<file path="src/rtl/even_seq_pkg.sv">
// Shared types and constants for the even-sequence controller.
package even_seq_pkg;

    typedef enum logic [1:0] {
        IDLE = 2'd0,
        RUN  = 2'd1,
        DONE = 2'd2
    } state_t;

    localparam int unsigned EVEN_STEP = 2;
    // Slice to the datapath width at the point of use to clear bit0.
    localparam logic [31:0] EVEN_MASK = 32'hFFFF_FFFE;

endpackage

</file>
<file path="src/rtl/even_value_reg.sv">
// Value register for the even sequence: load, step by EVEN_STEP, or hold; flags equality with the limit.
module even_value_reg
    import even_seq_pkg::*;
#(
    parameter int WIDTH = 4
) (
    input  logic             clk,
    input  logic             rst,
    input  logic             load,
    input  logic             inc,
    input  logic [WIDTH-1:0] load_val,
    input  logic [WIDTH-1:0] limit,
    output logic [WIDTH-1:0] value,
    output logic             at_limit
);

    always_ff @(posedge clk) begin
        if (rst)
            value <= '0;
        else if (load)
            value <= load_val;
        else if (inc)
            value <= value + WIDTH'(EVEN_STEP);
    end

    assign at_limit = (value == limit);

endmodule

</file>
<file path="src/rtl/even_seq_ctrl.sv">
// Handshaked even-value sequencer (one-shot / continuous, start/stop, done and cfg_err pulses).
// Optional beat counter output when EVEN_SEQ_BEAT_COUNT_EN is defined.
module even_seq_ctrl
    import even_seq_pkg::*;
#(
    parameter int WIDTH = 4
) (
    input  logic             clk,
    input  logic             rst,
    input  logic             start,
    input  logic             stop,
    input  logic [WIDTH-1:0] cfg_start,
    input  logic [WIDTH-1:0] cfg_limit,
    input  logic             cfg_continuous,
    output logic             out_valid,
    input  logic             out_ready,
    output logic [WIDTH-1:0] out_data,
    output logic             busy,
    output logic             done,
    output logic             cfg_err
`ifdef EVEN_SEQ_BEAT_COUNT_EN
    ,
    output logic [WIDTH-1:0] beat_cnt
`endif
);

    localparam logic [WIDTH-1:0] MASK = EVEN_MASK[WIDTH-1:0];

    state_t           state, state_nx;
    logic [WIDTH-1:0] s_q, l_q;
    logic             cont_q;
    logic [WIDTH-1:0] s_in, l_in;
    logic             start_ok, start_rej, hs, at_limit;
    logic             v_load, v_inc;
    logic [WIDTH-1:0] v_load_val;

    assign s_in      = cfg_start & MASK;
    assign l_in      = cfg_limit & MASK;
    assign start_ok  = (state == IDLE) && start && (s_in <= l_in);
    assign start_rej = (state == IDLE) && start && (s_in > l_in);
    assign hs        = out_valid && out_ready;

    always_ff @(posedge clk) begin
        if (rst) begin
            state   <= IDLE;
            s_q     <= '0;
            l_q     <= '0;
            cont_q  <= 1'b0;
            cfg_err <= 1'b0;
        end else begin
            state   <= state_nx;
            cfg_err <= start_rej;
            if (start_ok) begin
                s_q    <= s_in;
                l_q    <= l_in;
                cont_q <= cfg_continuous;
            end
        end
    end

    // Stop wins over wrap/DONE; a beat handshaken alongside stop is still
    // considered delivered, but the value is not advanced since the run ends.
    always_comb begin
        state_nx   = state;
        v_load     = 1'b0;
        v_inc      = 1'b0;
        v_load_val = s_q;
        case (state)
            IDLE: begin
                if (start_ok) begin
                    state_nx   = RUN;
                    v_load     = 1'b1;
                    v_load_val = s_in;
                end
            end
            RUN: begin
                if (stop) begin
                    state_nx = IDLE;
                end else if (hs) begin
                    if (!at_limit)
                        v_inc = 1'b1;
                    else if (cont_q)
                        v_load = 1'b1;
                    else
                        state_nx = DONE;
                end
            end
            DONE:    state_nx = IDLE;
            default: state_nx = IDLE;
        endcase
    end

    even_value_reg #(.WIDTH(WIDTH)) u_val (
        .clk      (clk),
        .rst      (rst),
        .load     (v_load),
        .inc      (v_inc),
        .load_val (v_load_val),
        .limit    (l_q),
        .value    (out_data),
        .at_limit (at_limit)
    );

    assign out_valid = (state == RUN);
    assign busy      = (state == RUN);
    assign done      = (state == DONE);

`ifdef EVEN_SEQ_BEAT_COUNT_EN
    always_ff @(posedge clk) begin
        if (rst || start_ok)
            beat_cnt <= '0;
        else if (hs && (beat_cnt != {WIDTH{1'b1}}))
            beat_cnt <= beat_cnt + 1'b1;
    end
`endif

endmodule

</file>
<file path="config.mk">
export PLATFORM = asap7
export DESIGN_NAME = even_seq_ctrl
export DESIGN_NICKNAME = d
export VERILOG_FILES = /design/src/rtl/even_seq_pkg.sv /design/src/rtl/even_value_reg.sv /design/src/rtl/even_seq_ctrl.sv
export SDC_FILE = /design/constraint.sdc
export NUM_CORES = 1
export LEC_CHECK = 0
export BUFFER_PORTS_ARGS = -buffer_cell BUFx4_ASAP7_75t_R
export CORE_ASPECT_RATIO = 1.25
export CORE_MARGIN = 1
export CORE_UTILIZATION = 27
export CORNER = BC
export DETAILED_ROUTE_END_ITERATION = 6
export PLACE_DENSITY = 0.5
export SKIP_LAST_GASP = 1
export SYNTH_ARGS = -nofsm -noshare
export SYNTH_HDL_FRONTEND = slang
export SYNTH_SLANG_ARGS = --single-unit
export TNS_END_PERCENT = 1
</file>
<file path="constraint.sdc">
# times in ps, capacitances in fF
create_clock -name clk -period 190 [get_ports clk]
set_input_delay 38 -clock clk [delete_from_list [all_inputs] [get_ports clk]]
set_output_delay 38 -clock clk [all_outputs]
set_load 0.5 [all_outputs]
</file>
# Word level (Yosys, flattened, before mapping)
# Index checks and enable logic that the tools add are counted.
word_totals:
  regBits: 15
  in_bits: 14
  output_inout_bits: 8
  wordCells: 43
classes:
  addsub: 1
  n_lt_le_gt_ge: 2
  eq_ne: 7
  muxes: 20
  reduce_logical: 7
ops:
  columns: ["cell", "count"]
  rows:
  - ["$mux W4", 4]
  - ["$mux W2", 5]
  - ["$mux W1", 9]
  - ["$ne A3 B2 Y1 const B", 2]
  - ["$add A4 B2 Y4 const B", 1]
  - ["$eq A4 B4 Y1", 1]
  - ["$gt A4 B4 Y1", 1]
  - ["$le A4 B4 Y1", 1]
  - ["$logic_and A1 B1 Y1", 4]
  - ["$pmux W2 S2", 1]
  - ["$reduce_and A4 Y1", 1]
  - ["$ne A3 B3 Y1 const B", 1]
  - ["$eq A2 B1 Y1 const B", 1]
  - ["$eq A2 B2 Y1 const B", 1]
  - ["$logic_not A2 Y1", 1]
  - ["$ne A2 B2 Y1 const B", 1]
  - ["$pmux W1 S2", 1]
  - ["$reduce_bool A2 Y1", 1]

# Logic depth before layout (Yosys ltp)
# Gate-level depths: netlist of run 1.
depth:
  ltp_word: 7
  mapped_depth: 6
  mapped_depth_nobuf: 5

# By module
# Synthesis of run 1 repeated with hierarchy kept, for this count alone.
unflattened:
  cells_unflattened: 104
  area_unflattened_um2: 13.749
by_module_without_submodules:
  columns: ["mod", "instances", "cells_each", "area_per_inst_um2", "seq_area_each_um2"]
  rows:
  - ["even_seq_ctrl", 1, 72, 9.754, 3.208]
  - ["even_value_reg", 1, 32, 3.995, 1.166]

# Worst setup path after synthesis of run 1
# Ideal clock, no wire load.
synth_path:
  kind: "flip-flop to flip-flop"
  startpoint: "register u_val.value[1]"
  endpoint: "register u_val.value[1]"
  setup_time_ps: 15.3
  arrival_time_ps: 162.3
  required_ps: 174.7
  setup_slack_ps: 12.4
  stages_incl_launch_ff: 6
  path_buffers: 0
  synth_period_minus_slack_ps: 177.6
  path_cell_list: "DFFHQNx1 XNOR2x1 AND4x2 AND3x4 OA21x2 AO32x2"
synth_via:
  elab_chain_cells: 6
  elab_cells_between_ends: 13
  cone_classes: "add/sub: 1; eq/ne: 1; mux: 10; reduce/logical: 1"
synth_rtl:
  columns: ["item", "line", "rtl"]
  rows:
  - ["start, declared", "even_value_reg.sv:13", "output logic [WIDTH-1:0] value,"]
  - ["start signal, assigned", "even_value_reg.sv:21", "value <= load_val;"]
  - ["start signal, assigned", "even_value_reg.sv:23", "value <= value + WIDTH'(EVEN_STEP);"]
  - ["$eq A4 B4 Y1", "even_value_reg.sv:26", "assign at_limit = (value == limit);"]
  - ["$mux W1", "even_seq_ctrl.sv:80", "if (!at_limit)"]
  - ["$mux W1", "even_seq_ctrl.sv:79", "end else if (hs) begin"]
  - ["$mux W1", "even_seq_ctrl.sv:77", "if (stop) begin"]
  - ["$pmux W1 S2 / $mux W1 (equally long branches)", "even_seq_ctrl.sv:68", "case (state)"]
  - ["$mux W4 / $reduce_bool A2 Y1 (equally long branches)", null, null]
# Parallel ways exist; a longest one is shown, timed or not. The select of a mux whose other input is x is not followed.
# A chain may end at the register's enable or synchronous reset.

# Worst setup path in the final report of run 1
layout_path:
  startpoint: "register state[1]"
  endpoint: "register u_val.value[2]"
layout_via:
  elab_chain_cells: 6
  elab_cells_between_ends: 16
  cone_classes: "eq/ne: 1; mux: 10; reduce/logical: 5"
layout_rtl:
  columns: ["item", "line", "rtl"]
  rows:
  - ["start, declared", "even_seq_ctrl.sv:29", "state_t state, state_nx;"]
  - ["start signal, assigned", "even_seq_ctrl.sv:51", "state <= state_nx;"]
  - ["$eq A2 B1 Y1 / $logic_not A2 Y1 (equally long branches)", "even_seq_ctrl.sv:68, even_seq_ctrl.sv:104, even_seq_ctrl.sv:39", null]
  - ["$logic_and A1 B1 Y1 (on tied branches)", "even_seq_ctrl.sv:41, even_seq_ctrl.sv:39", null]
  - ["$mux W1 / $logic_and A1 B1 Y1 (equally long branches)", "even_seq_ctrl.sv:79, even_seq_ctrl.sv:39", null]
  - ["$mux W1 (tied with other cells)", "even_seq_ctrl.sv:77", null]
  - ["$pmux W1 S2 (tied with other cells)", "even_seq_ctrl.sv:68", null]
  - ["$mux W4 / $reduce_bool A2 Y1 (equally long branches)", null, null]
# Parallel ways exist; a longest one is shown, timed or not.

==> metrics, run 1 <==
count of pins on the block boundary 22; depth of the worst register-to-register path 5; most common cell after layout, fill and taps aside BUFx4_ASAP7_75t_R; minimum period implied by the final worst setup slack 170 ps; # clock sinks 15; critical path class flop to flop; area of all sequential standard cells 4.37 um^2; M4 wire length 12 um; main flop type after synthesis DFFHQNx1_ASAP7_75t_R; final setup violation count 0; number of placement rows 27; Total Routing Usage GR 3.96%; total negative slack for setup checks 0 ps; launch point of the worst hold path rst; Post-CTS Repair Setup Buffers 0; DPL Wire Length 184 um; power per unit of standard cell area 18,100 mW/mm^2; starting utilization of the core area 28.0%; maximum number of pins on one net before global-route repair 12; number of global-route vias before repair 875; floorplan die width 8.00 um; Initial DRT Pass Iterations 3; Resized cells post-CTS 0; number of input and output port buffers inserted 19; async set-or-reset flop fraction in the synthesized netlist 0%; count of antenna diodes in the layout 0; commonest non-fill, non-tap cells in the layout 19 x BUFx4_ASAP7_75t_R, 17 x INVx1_ASAP7_75t_R, 15 x DFFHQNx1_ASAP7_75t_R; Clock Skews 1.95 ps; clk root buf BUFx2_ASAP7_75t_R; reported leakage power 9.81 nW; initial drt markers 16; cell area after technology mapping 12.1 um^2; warnings from Yosys 1; Max-Cap Viols 0; area of the die 75.9 um^2; first element of the critical path state[1]; highest attainable clock frequency 5.88 GHz; worst supply voltage drop on vdd 2410 uV; Area Overhead vs Synth 31.0%; final global-route overflow total 0; clock slew seen by the registers of the worst setup and hold paths 20 ps; highest metal used M5; deepest level of the CTS H-tree 1; CTS Hold Bufs 0; total length of routed wires 219 um; Multi-input gate area 6.39 um^2; worst-margin pin slew 53.1 ps; proportion of synthesized chip area in sequential cells 36.1%; worst reg2reg endpoint u_val.value[2]; DRC errors left 0; number of buffers added by the clock tree synthesis step 3; synthesized netlist cell count 91; post-route worst hold slack 16.9 ps; number of nets in the synthesized netlist 105; later-pin clock latency in the skew report 32 ps; wire length on M3 108 um; outcome complete, no violations; clock tree from TritonCTS done; placer congestion estimate 0.473; RSZ-0062 raised after global routing false; cell area after placement 15.6 um^2; total via count in the routed design 813; # nets final 130; Core Footprint 43.3 um^2; origin of the critical flop-to-flop path state[1]; Seq cells post-synth 15; cell area after layout 15.9 um^2; filler cell count in the final layout 231; category of the worst setup path launch point flop; count of final hold-check violations 0; Min-Delay Path Class input port to flop; unique cell type count in the Yosys netlist 31; number of buffers on the longest clock path 2; antenna-violating nets left 0; fraction of final layout cells sized beyond drive strength 1 47.8%; timing endpoint of the critical path u_val.value[2]; vias per inst 4.81; reg2reg setup slack 20 ps; data arrival time of the critical path 191 ps; Crit Path Max Fanout 4; routed wirelength normalized by instance count 1.30 um; critical path required time 211 ps; synthesized area per cell 0.133 um^2; ratio of final minimum period to clock period 89.5%; kind of end point of the critical path flop; Die Y 9.49 um; length of routed wiring on M2 82 um; slew margin rel. 83.4%; global-route wire length before repair 379 um; Pins Over Slew Limit 0
[worst min-delay path by stage]
stage	endpoint	slack, ps	cells past startpoint
4_1_cts	state[0]	17	2
2_1_floorplan	state[1]	39	1
5_1_grt	s_q[2]	16	2
3_5_place_dp	s_q[0]	41	2
3_3_place_gp	s_q[0]	41	2
6_report	s_q[2]	17	2
[area by class of cell]
class,instances,area share (%)
sequential,15,27.5
timing repair buffer,25,15.9
inverter,17,4.68
clock buffer,4,1.83
multi-input combinational,54,40.2
tap,54,9.91
[Yosys cell counts (2+ instances only)]
library cell / number / area share (%)
OA21x2_ASAP7_75t_R: 3 / 2.5
AND4x2_ASAP7_75t_R: 2 / 1.9
DFFHQNx1_ASAP7_75t_R: 15 / 36
AND3x1_ASAP7_75t_R: 6 / 4.3
OR2x2_ASAP7_75t_R: 2 / 1.4
AOI21x1_ASAP7_75t_R: 3 / 2.9
XNOR2x1_ASAP7_75t_R: 4 / 5.8
AND2x2_ASAP7_75t_R: 3 / 2.2
NAND2x1_ASAP7_75t_R: 6 / 4.3
BUFx2_ASAP7_75t_R: 3 / 1.8
INVx1_ASAP7_75t_R: 17 / 6.1
OAI21x1_ASAP7_75t_R: 2 / 1.9
OA211x2_ASAP7_75t_R: 6 / 5.8
OR4x1_ASAP7_75t_R: 2 / 1.7
[registers in the layout, summed over array words and instances, names as in the netlist]
register	flops
cfg_err	1
cont_q	1
l_q	3
s_q	4
state	2
u_val.value	4
[critical path, cell delays in order (launching register included)]
cell and delay, ps:
DFFHQNx1_ASAP7_75t_R 47, INVx1_ASAP7_75t_R 13, OR4x1_ASAP7_75t_R 31, OR3x4_ASAP7_75t_R 36, XNOR2x1_ASAP7_75t_R 17, AOI221x1_ASAP7_75t_R 13
[cell families (layout without fill, tap and decap cells)]
logic type / Yosys count / in the layout / synth area share (%)
adder cells (fa/ha/maj): 1 / 1 / 1.08
XOR/XNOR: 5 / 5 / 7.09
flip-flops: 15 / 15 / 36.1
buffers and inverters: 22 / 46 / 11.3
AND/OR/NAND/NOR: 27 / 27 / 22.5
AO/OA/AOI/OAI: 21 / 21 / 22.0
[layer usage]
metal,global-route usage [%],vias up
M1,-,348
M2,7.68,419
M3,8.16,33
M4,0.904,13
M5,2.59,0
M6,0,0
M7,0,-
[through the flow]
step	cells	power (mW)	util, %	worst slack (ps)
after floorplan	91	0.202	-	12.4
after global placement	165	0.225	36.0	10.8
after detailed placement	165	0.226	36.0	10.5
after CTS	169	0.290	36.7	18.8
after global routing	169	0.297	36.7	13.0
final	169	0.287	36.7	20.0
[power breakdown]
| part | leakage, nW | total [mW] | internal (mW) | switching, mW |
|---|---|---|---|---|
| Clock | 0.174 | 0.0674 | 0.0281 | 0.0393 |
| Sequential | 2.45 | 0.136 | 0.130 | 0.00647 |
| Combinational | 7.19 | 0.0835 | 0.0473 | 0.0362 |
No activity file was read; power rests on OpenSTA's default activity.
==> run 2: changes to the inputs <==
--- a/config.mk
+++ b/config.mk
@@ -12,6 +12,7 @@
 export CORNER = BC
 export DETAILED_ROUTE_END_ITERATION = 6
 export PLACE_DENSITY = 0.5
+export RECOVER_POWER = 25
 export SKIP_LAST_GASP = 1
 export SYNTH_ARGS = -nofsm -noshare
 export SYNTH_HDL_FRONTEND = slang
==> run 2 against run 1 <==
  * Via count down 1.1%
  * Non-clock buffer count unchanged
  * Total power down 0.43%
  * Register-to-register slack about the same
  * Cell count unchanged
  * Sequential share of layout area up 0.051 points
  * First-iteration DRC count up 19%
  * Clock power about the same
  * Flip-flop and latch count unchanged
  * Routed wire length down 0.91%
  * Critical path depth unchanged
  * Critical endpoint unchanged
==> metrics, run 2 (synthesis gave the netlist of run 1 again) <==
count of antenna diodes in the layout 0 (unchanged); M4 wire length 12 um (unchanged); slew margin rel. 83.5% (+0.088 points); highest attainable clock frequency 5.89 GHz (about the same); vias per inst 4.76 (-1.1%); Core Footprint 43.3 um^2 (unchanged); clock tree from TritonCTS done; number of buffers added by the clock tree synthesis step 3 (unchanged); critical-path cell list INVx1 -> OR4x1 -> OR3x4 -> XNOR2x1 -> AOI221x1; global-route wire length before repair 379 um (unchanged); Total Routing Usage GR 3.96% (unchanged); length of routed wiring on M2 82 um (unchanged); number of placement rows 27 (unchanged); worst-margin pin slew 52.8 ps (-0.281 ps); later-pin clock latency in the skew report 32 ps (about the same); Initial DRT Pass Iterations 3 (unchanged); Area Overhead vs Synth 30.8%; final setup violation count 0 (unchanged); wire length on M3 108 um (unchanged); number of buffers on the longest clock path 2 (unchanged); number of input and output port buffers inserted 19 (unchanged); commonest non-fill, non-tap cells in the layout 19 x BUFx4_ASAP7_75t_R, 17 x INVx1_ASAP7_75t_R, 15 x DFFHQNx1_ASAP7_75t_R; most common cell after layout, fill and taps aside BUFx4_ASAP7_75t_R; floorplan die width 8.00 um (unchanged); kind of end point of the critical path flop; Clock Skews 1.96 ps (+0.00893 ps); maximum number of pins on one net before global-route repair 12 (unchanged); clk root buf BUFx2_ASAP7_75t_R; routed wirelength normalized by instance count 1.28 um (-0.91%); data arrival time of the critical path 190 ps (about the same); Pins Over Slew Limit 0 (unchanged); placer congestion estimate 0.473 (unchanged); Die Y 9.49 um (unchanged); area of the die 75.9 um^2 (unchanged); minimum period implied by the final worst setup slack 170 ps (-0.111 ps); DRC errors left 0 (unchanged); total length of routed wires 217 um (-0.91%); ratio of final minimum period to clock period 89.4% (about the same); antenna-violating nets left 0 (unchanged); utilization of the core after routing 36.6% (-0.067 points); outcome complete, no violations; CTS Hold Bufs 0 (unchanged); Min-Delay Path Class input port to flop; CP max stage cell DFFHQNx1_ASAP7_75t_R; RSZ-0062 raised after global routing false; Crit Path Max Fanout 4 (unchanged); category of the worst setup path launch point flop; largest registers in the final layout s_q x4, u_val.value x4, l_q x3; initial drt markers 19 (+3); fraction of final layout cells sized beyond drive strength 1 47.0% (-0.87 points); clock slew seen by the registers of the worst setup and hold paths 20 ps (about the same); post-route worst hold slack 17.0 ps (+0.0300 ps); count of pins on the block boundary 22 (unchanged); reported leakage power 9.76 nW (-0.54%); final global-route overflow total 0 (unchanged); # clock sinks 15 (unchanged); worst supply voltage drop on vdd 2400 uV (-0.18%); total via count in the routed design 804 (-1.1%); Post-CTS Repair Setup Buffers 0 (unchanged); cell count after placement 165 (unchanged); DPL Wire Length 184 um (unchanged); Critical Path Max Stage Delay 47 ps (about the same); critical path required time 211 ps (about the same); critical path class flop to flop; number of global-route vias before repair 875 (unchanged); count of final hold-check violations 0 (unchanged); # nets final 130 (unchanged); starting utilization of the core area 28.0% (unchanged); total negative slack for setup checks 0 ps (unchanged); Power, Total 0.286 mW (-0.43%); Max-Cap Viols 0 (unchanged); power per unit of standard cell area 18,000 mW/mm^2 (-0.25%); highest metal used M5; deepest level of the CTS H-tree 1 (unchanged); final instance count without filler cells 169 (unchanged); Resized cells post-CTS 0 (unchanged)
==> run 2: cell count changes in the layout (fill, tap and decap cells not counted) <==
cell / previous run / this run
AND4x2_ASAP7_75t_R: 2 / 1
AND4x1_ASAP7_75t_R: 1 / 2
BUFx2_ASAP7_75t_R: 4 / 5
BUFx3_ASAP7_75t_R: 5 / 4
==> run 2: critical path: cells and delay by family, from the launching register on <==
family          cells  cell delay (ps)
xor+xnor            1               17
flops               1               47
compound gates      1               13
buf+inv             1               13
simple gates        2               68
==> run 2: area by class of cell <==
cell class | count | area (um^2)
inverter | 17 | 0.744
clock buffer | 4 | 0.292
tap | 54 | 1.57
sequential | 15 | 4.37
fill | 229 | 27.4
multi-input combinational | 54 | 6.37
timing repair buffer | 25 | 2.51
==> run 2: worst paths after layout <==
kind              cells past startpoint  slack [ps]  startpoint        endpoint
setup / recovery                      5          20    state[1]  u_val.value[2]
hold / removal                        2          17         rst          s_q[2]
setup reg to reg                      5          20    state[1]  u_val.value[2]
hold reg to reg                       1          41      cont_q        state[1]
==> run 2: per-layer routing <==
metal / GRT usage, % / vias up
M7: 0 / -
M6: 0 / 0
M5: 2.59 / 0
M4: 0.904 / 13
M3: 8.16 / 31
M2: 7.68 / 412
M1: - / 348
==> run 2: through the flow <==
stage,instance area (um^2),setup WS [ps]
2_1_floorplan,12.1,12.4
3_3_place_gp,15.6,10.8
3_5_place_dp,15.6,10.5
4_1_cts,15.9,18.8
5_1_grt,15.9,13.0
6_report,15.9,20.1
==> run 2: where the power goes <==
part           switching (mW)  internal, mW
registers             0.00647         0.130
logic                  0.0361        0.0463
clock network          0.0392        0.0281
total                  0.0817         0.204
==> run 3: changes to the inputs <==
--- a/config.mk
+++ b/config.mk
@@ -6,15 +6,19 @@
 export NUM_CORES = 1
 export LEC_CHECK = 0
 export BUFFER_PORTS_ARGS = -buffer_cell BUFx4_ASAP7_75t_R
+export CELL_PAD_IN_SITES_DETAIL_PLACEMENT = 0
+export CELL_PAD_IN_SITES_GLOBAL_PLACEMENT = 2
 export CORE_ASPECT_RATIO = 1.25
 export CORE_MARGIN = 1
 export CORE_UTILIZATION = 27
 export CORNER = BC
 export DETAILED_ROUTE_END_ITERATION = 6
-export PLACE_DENSITY = 0.5
+export PLACE_DENSITY = 0.68
 export RECOVER_POWER = 25
 export SKIP_LAST_GASP = 1
 export SYNTH_ARGS = -nofsm -noshare
 export SYNTH_HDL_FRONTEND = slang
+export SYNTH_HIERARCHICAL = 1
+export SYNTH_MINIMUM_KEEP_SIZE = 0
 export SYNTH_SLANG_ARGS = --single-unit
 export TNS_END_PERCENT = 1
==> run 3 against run 2 <==
  * Global-route usage shrank 0.19 points
  * Design area rose by 17%
  * Clock skew hardly changed
  * Worst hold slack better by 4.7 ps
  * Die area grew 10%
  * Critical path depth up 2
  * Total power up 5.8%
  * Largest cell class unchanged
  * Highest routed layer unchanged
==> metrics, run 3 <==
outcome complete, no violations; Post-CTS Repair Setup Buffers 0 (unchanged); minimum period implied by the final worst setup slack 183 ps (+13.0 ps); Critical Path Max Stage Delay 36 ps (-11 ps); Clock Skews 1.97 ps (+0.00487 ps); total negative slack for setup checks 0 ps (unchanged); critical path class flop to flop; floorplan die width 8.38 um (+4.8%); total via count in the routed design 927 (+15%); unique cell type count in the Yosys netlist 27 (-13%); commonest non-fill, non-tap cells in the layout 20 x INVx1_ASAP7_75t_R, 19 x BUFx4_ASAP7_75t_R, 13 x DFFHQNx1_ASAP7_75t_R; maximum number of pins on one net before global-route repair 13 (+1); Seq cells post-synth 15 (unchanged); Crit Path Max Fanout 7 (+3); DPL Wire Length 201 um (+9.0%); worst supply voltage drop on vdd 1970 uV (-18%); Area Overhead vs Synth 34.7%; CTS Hold Bufs 0 (unchanged); vias per inst 4.78 (+0.44%); Min-Delay Path Class input port to flop; initial drt markers 12 (-7); RSZ-0062 raised after global routing false; area of the die 83.6 um^2 (+10%); # nets final 151 (+16%); starting utilization of the core area 27.8% (-0.22 points); fraction of the mapped netlist area in adder cells 0% (-1.1 points); final setup violation count 0 (unchanged); cell type group with the largest total delay on the critical path simple AND/OR/NAND/NOR gates; # clock sinks 15 (unchanged); placer congestion estimate 0.478 (+1.1%); antenna-violating nets left 0 (unchanged); cell with the most instances after synthesis INVx1_ASAP7_75t_R; synthesized netlist cell count 104 (+14%); most area-consuming cells after synthesis DFFHQNx1_ASAP7_75t_R 32%, AO211x2_ASAP7_75t_R 12%, OA211x2_ASAP7_75t_R 7.6%; synthesized area per cell 0.132 um^2 (-0.83%); data arrival time of the critical path 208 ps (+17 ps); proportion of synthesized chip area in sequential cells 31.8% (-4.2 points); Die Y 9.98 um (+5.1%); clock tree from TritonCTS done; XOR/XNOR Fraction of Synth Area 5.83% (-1.3 points); slew margin rel. 88.9% (+5.4 points); largest registers in the final layout s_q x4, u_val/value x4, l_q x3; highest attainable clock frequency 5.47 GHz (-7.1%); CP max stage cell DFFHQNx1_ASAP7_75t_R; Yosys top cell area share 31.8% (-4.2 points); number of buffers added by the clock tree synthesis step 3 (unchanged); deepest level of the CTS H-tree 1 (unchanged); clock slew seen by the registers of the worst setup and hold paths 19 ps (about the same); critical-path cell list INVx1 -> XOR2x2 -> AND4x1 -> AND3x1 -> OR2x2 -> AND2x4 -> AO32x1; Core Footprint 49.5 um^2 (+14%); number of buffers on the longest clock path 2 (unchanged); number of placement rows 29 (+7.4%); total length of routed wires 223 um (+2.8%); Total Routing Usage GR 3.76% (-0.19 points); kind of end point of the critical path flop; compound-gate portion of the synthesized area 31.7% (+9.7 points); reported leakage power 11.3 nW (+16%); combinational family with the most area after synthesis compound AO/OA/AOI/OAI gates; cell count after placement 190 (+15%); number of global-route vias before repair 1,001 (+14%); count of final hold-check violations 0 (unchanged); warnings from Yosys 33 (+32); later-pin clock latency in the skew report 31 ps (about the same); cell area after placement 18.3 um^2 (+17%); final instance count without filler cells 194 (+15%); number of input and output port buffers inserted 19 (unchanged); critical path required time 215 ps (+4 ps); worst-margin pin slew 35.5 ps (-17.2 ps); clk root buf BUFx2_ASAP7_75t_R; Max-Cap Viols 0 (unchanged); DRC errors left 0 (unchanged); count of pins on the block boundary 22 (unchanged); cell area after technology mapping 13.7 um^2 (+13%); global-route wire length before repair 392 um (+3.4%); Pins Over Slew Limit 0 (unchanged); async set-or-reset flop fraction in the synthesized netlist 0% (unchanged); main flop type after synthesis DFFHQNx1_ASAP7_75t_R; ratio of final minimum period to clock period 96.2% (+6.8 points); number of nets in the synthesized netlist 118 (+12%); library cell occupying the most area in the post-synthesis netlist DFFHQNx1_ASAP7_75t_R; most common cell after layout, fill and taps aside INVx1_ASAP7_75t_R; count of antenna diodes in the layout 0 (unchanged); category of the worst setup path launch point flop; cell area after layout 18.5 um^2 (+17%); basic-gate share of the synthesized area counting and, or, nand and nor cells 17.2% (-5.3 points); Resized cells post-CTS 0 (unchanged); fraction of final layout cells sized beyond drive strength 1 58.8% (+12 points); Initial DRT Pass Iterations 2 (-1); Bufs and invs on worst path 1 (unchanged); utilization of the core after routing 37.4% (+0.80 points); final global-route overflow total 0 (unchanged); routed wirelength normalized by instance count 1.15 um (-10%); power per unit of standard cell area 16,400 mW/mm^2 (-9.3%); Synth top cells by count 20 x INVx1_ASAP7_75t_R, 15 x DFFHQNx1_ASAP7_75t_R, 9 x OA211x2_ASAP7_75t_R
[run 3: cell count changes after synthesis, sizes merged, moves of 3 or more]
cell	change
NAND2	-4
INV	+7
AND3	-5
OA211	+3
AO211	+6
XNOR2	-5
XOR2	+5
NOR2	+3
[run 3: cells by family (layout without fill, tap and decap cells)]
| group | count (synthesis) | in the layout |
|---|---|---|
| AOI/OAI and AO/OA | 30 | 30 |
| other | 1 | 1 |
| and+or+nand+nor | 23 | 23 |
| xor gates and xnor gates | 5 | 5 |
| DFF | 15 | 15 |
| buffers and inverters | 30 | 62 |
[run 3: power by group]
group	total [mW]	internal, mW	switching (mW)	leakage, nW
clock network	0.0665	0.0281	0.0384	0.174
registers	0.136	0.131	0.00463	2.53
logic	0.101	0.0594	0.0412	8.63
[run 3: final timing paths]
check,start,end,slack [ps],depth (start not counted)
worst max-delay path,l_q[2],u_val/value[3],7,7
worst min-delay path,rst,u_val/value[1],22,2
worst max register to register,l_q[2],u_val/value[3],7,7
worst min register to register,s_q[0],s_q[0],37,1
[run 3: worst reg2reg max path, stage delays in order, from the launching register on]
cell and delay [ps]:
DFFHQNx1_ASAP7_75t_R 36, INVx1_ASAP7_75t_R 11, XOR2x2_ASAP7_75t_R 26, AND4x1_ASAP7_75t_R 27, AND3x1_ASAP7_75t_R 19, OR2x2_ASAP7_75t_R 23, AND2x4_ASAP7_75t_R 17, AO32x1_ASAP7_75t_R 17
[run 3: through the flow]
step           total power, mW  setup slack [ps]  hold slack [ps]
2_1_floorplan            0.213             -11.8             34.3
3_3_place_gp             0.242             -1.74             37.3
3_5_place_dp             0.243             -2.46             37.5
4_1_cts                  0.307              5.08             20.9
5_1_grt                  0.314              1.32             20.3
6_report                 0.303              7.15             21.7
[run 3: per-layer routing]
layer | vias to the layer above | GRT usage (%) | wire length [um]
M4 | 14 | 0.863 | 12
M6 | 0 | 0 | 0
M3 | 34 | 7.88 | 112
M2 | 468 | 6.79 | 81
M7 | - | 0 | 0
M1 | 411 | - | -
M5 | 0 | 2.82 | 17
[run 3: final cells by class]
class,instances,area (um^2)
timing repair buffer,34,3.34
inverter,24,1.11
multi-input combinational,58,7.64
sequential,15,4.40
tie,1,0.0437
fill,267,31.0
tap,58,1.69
clock buffer,4,0.292
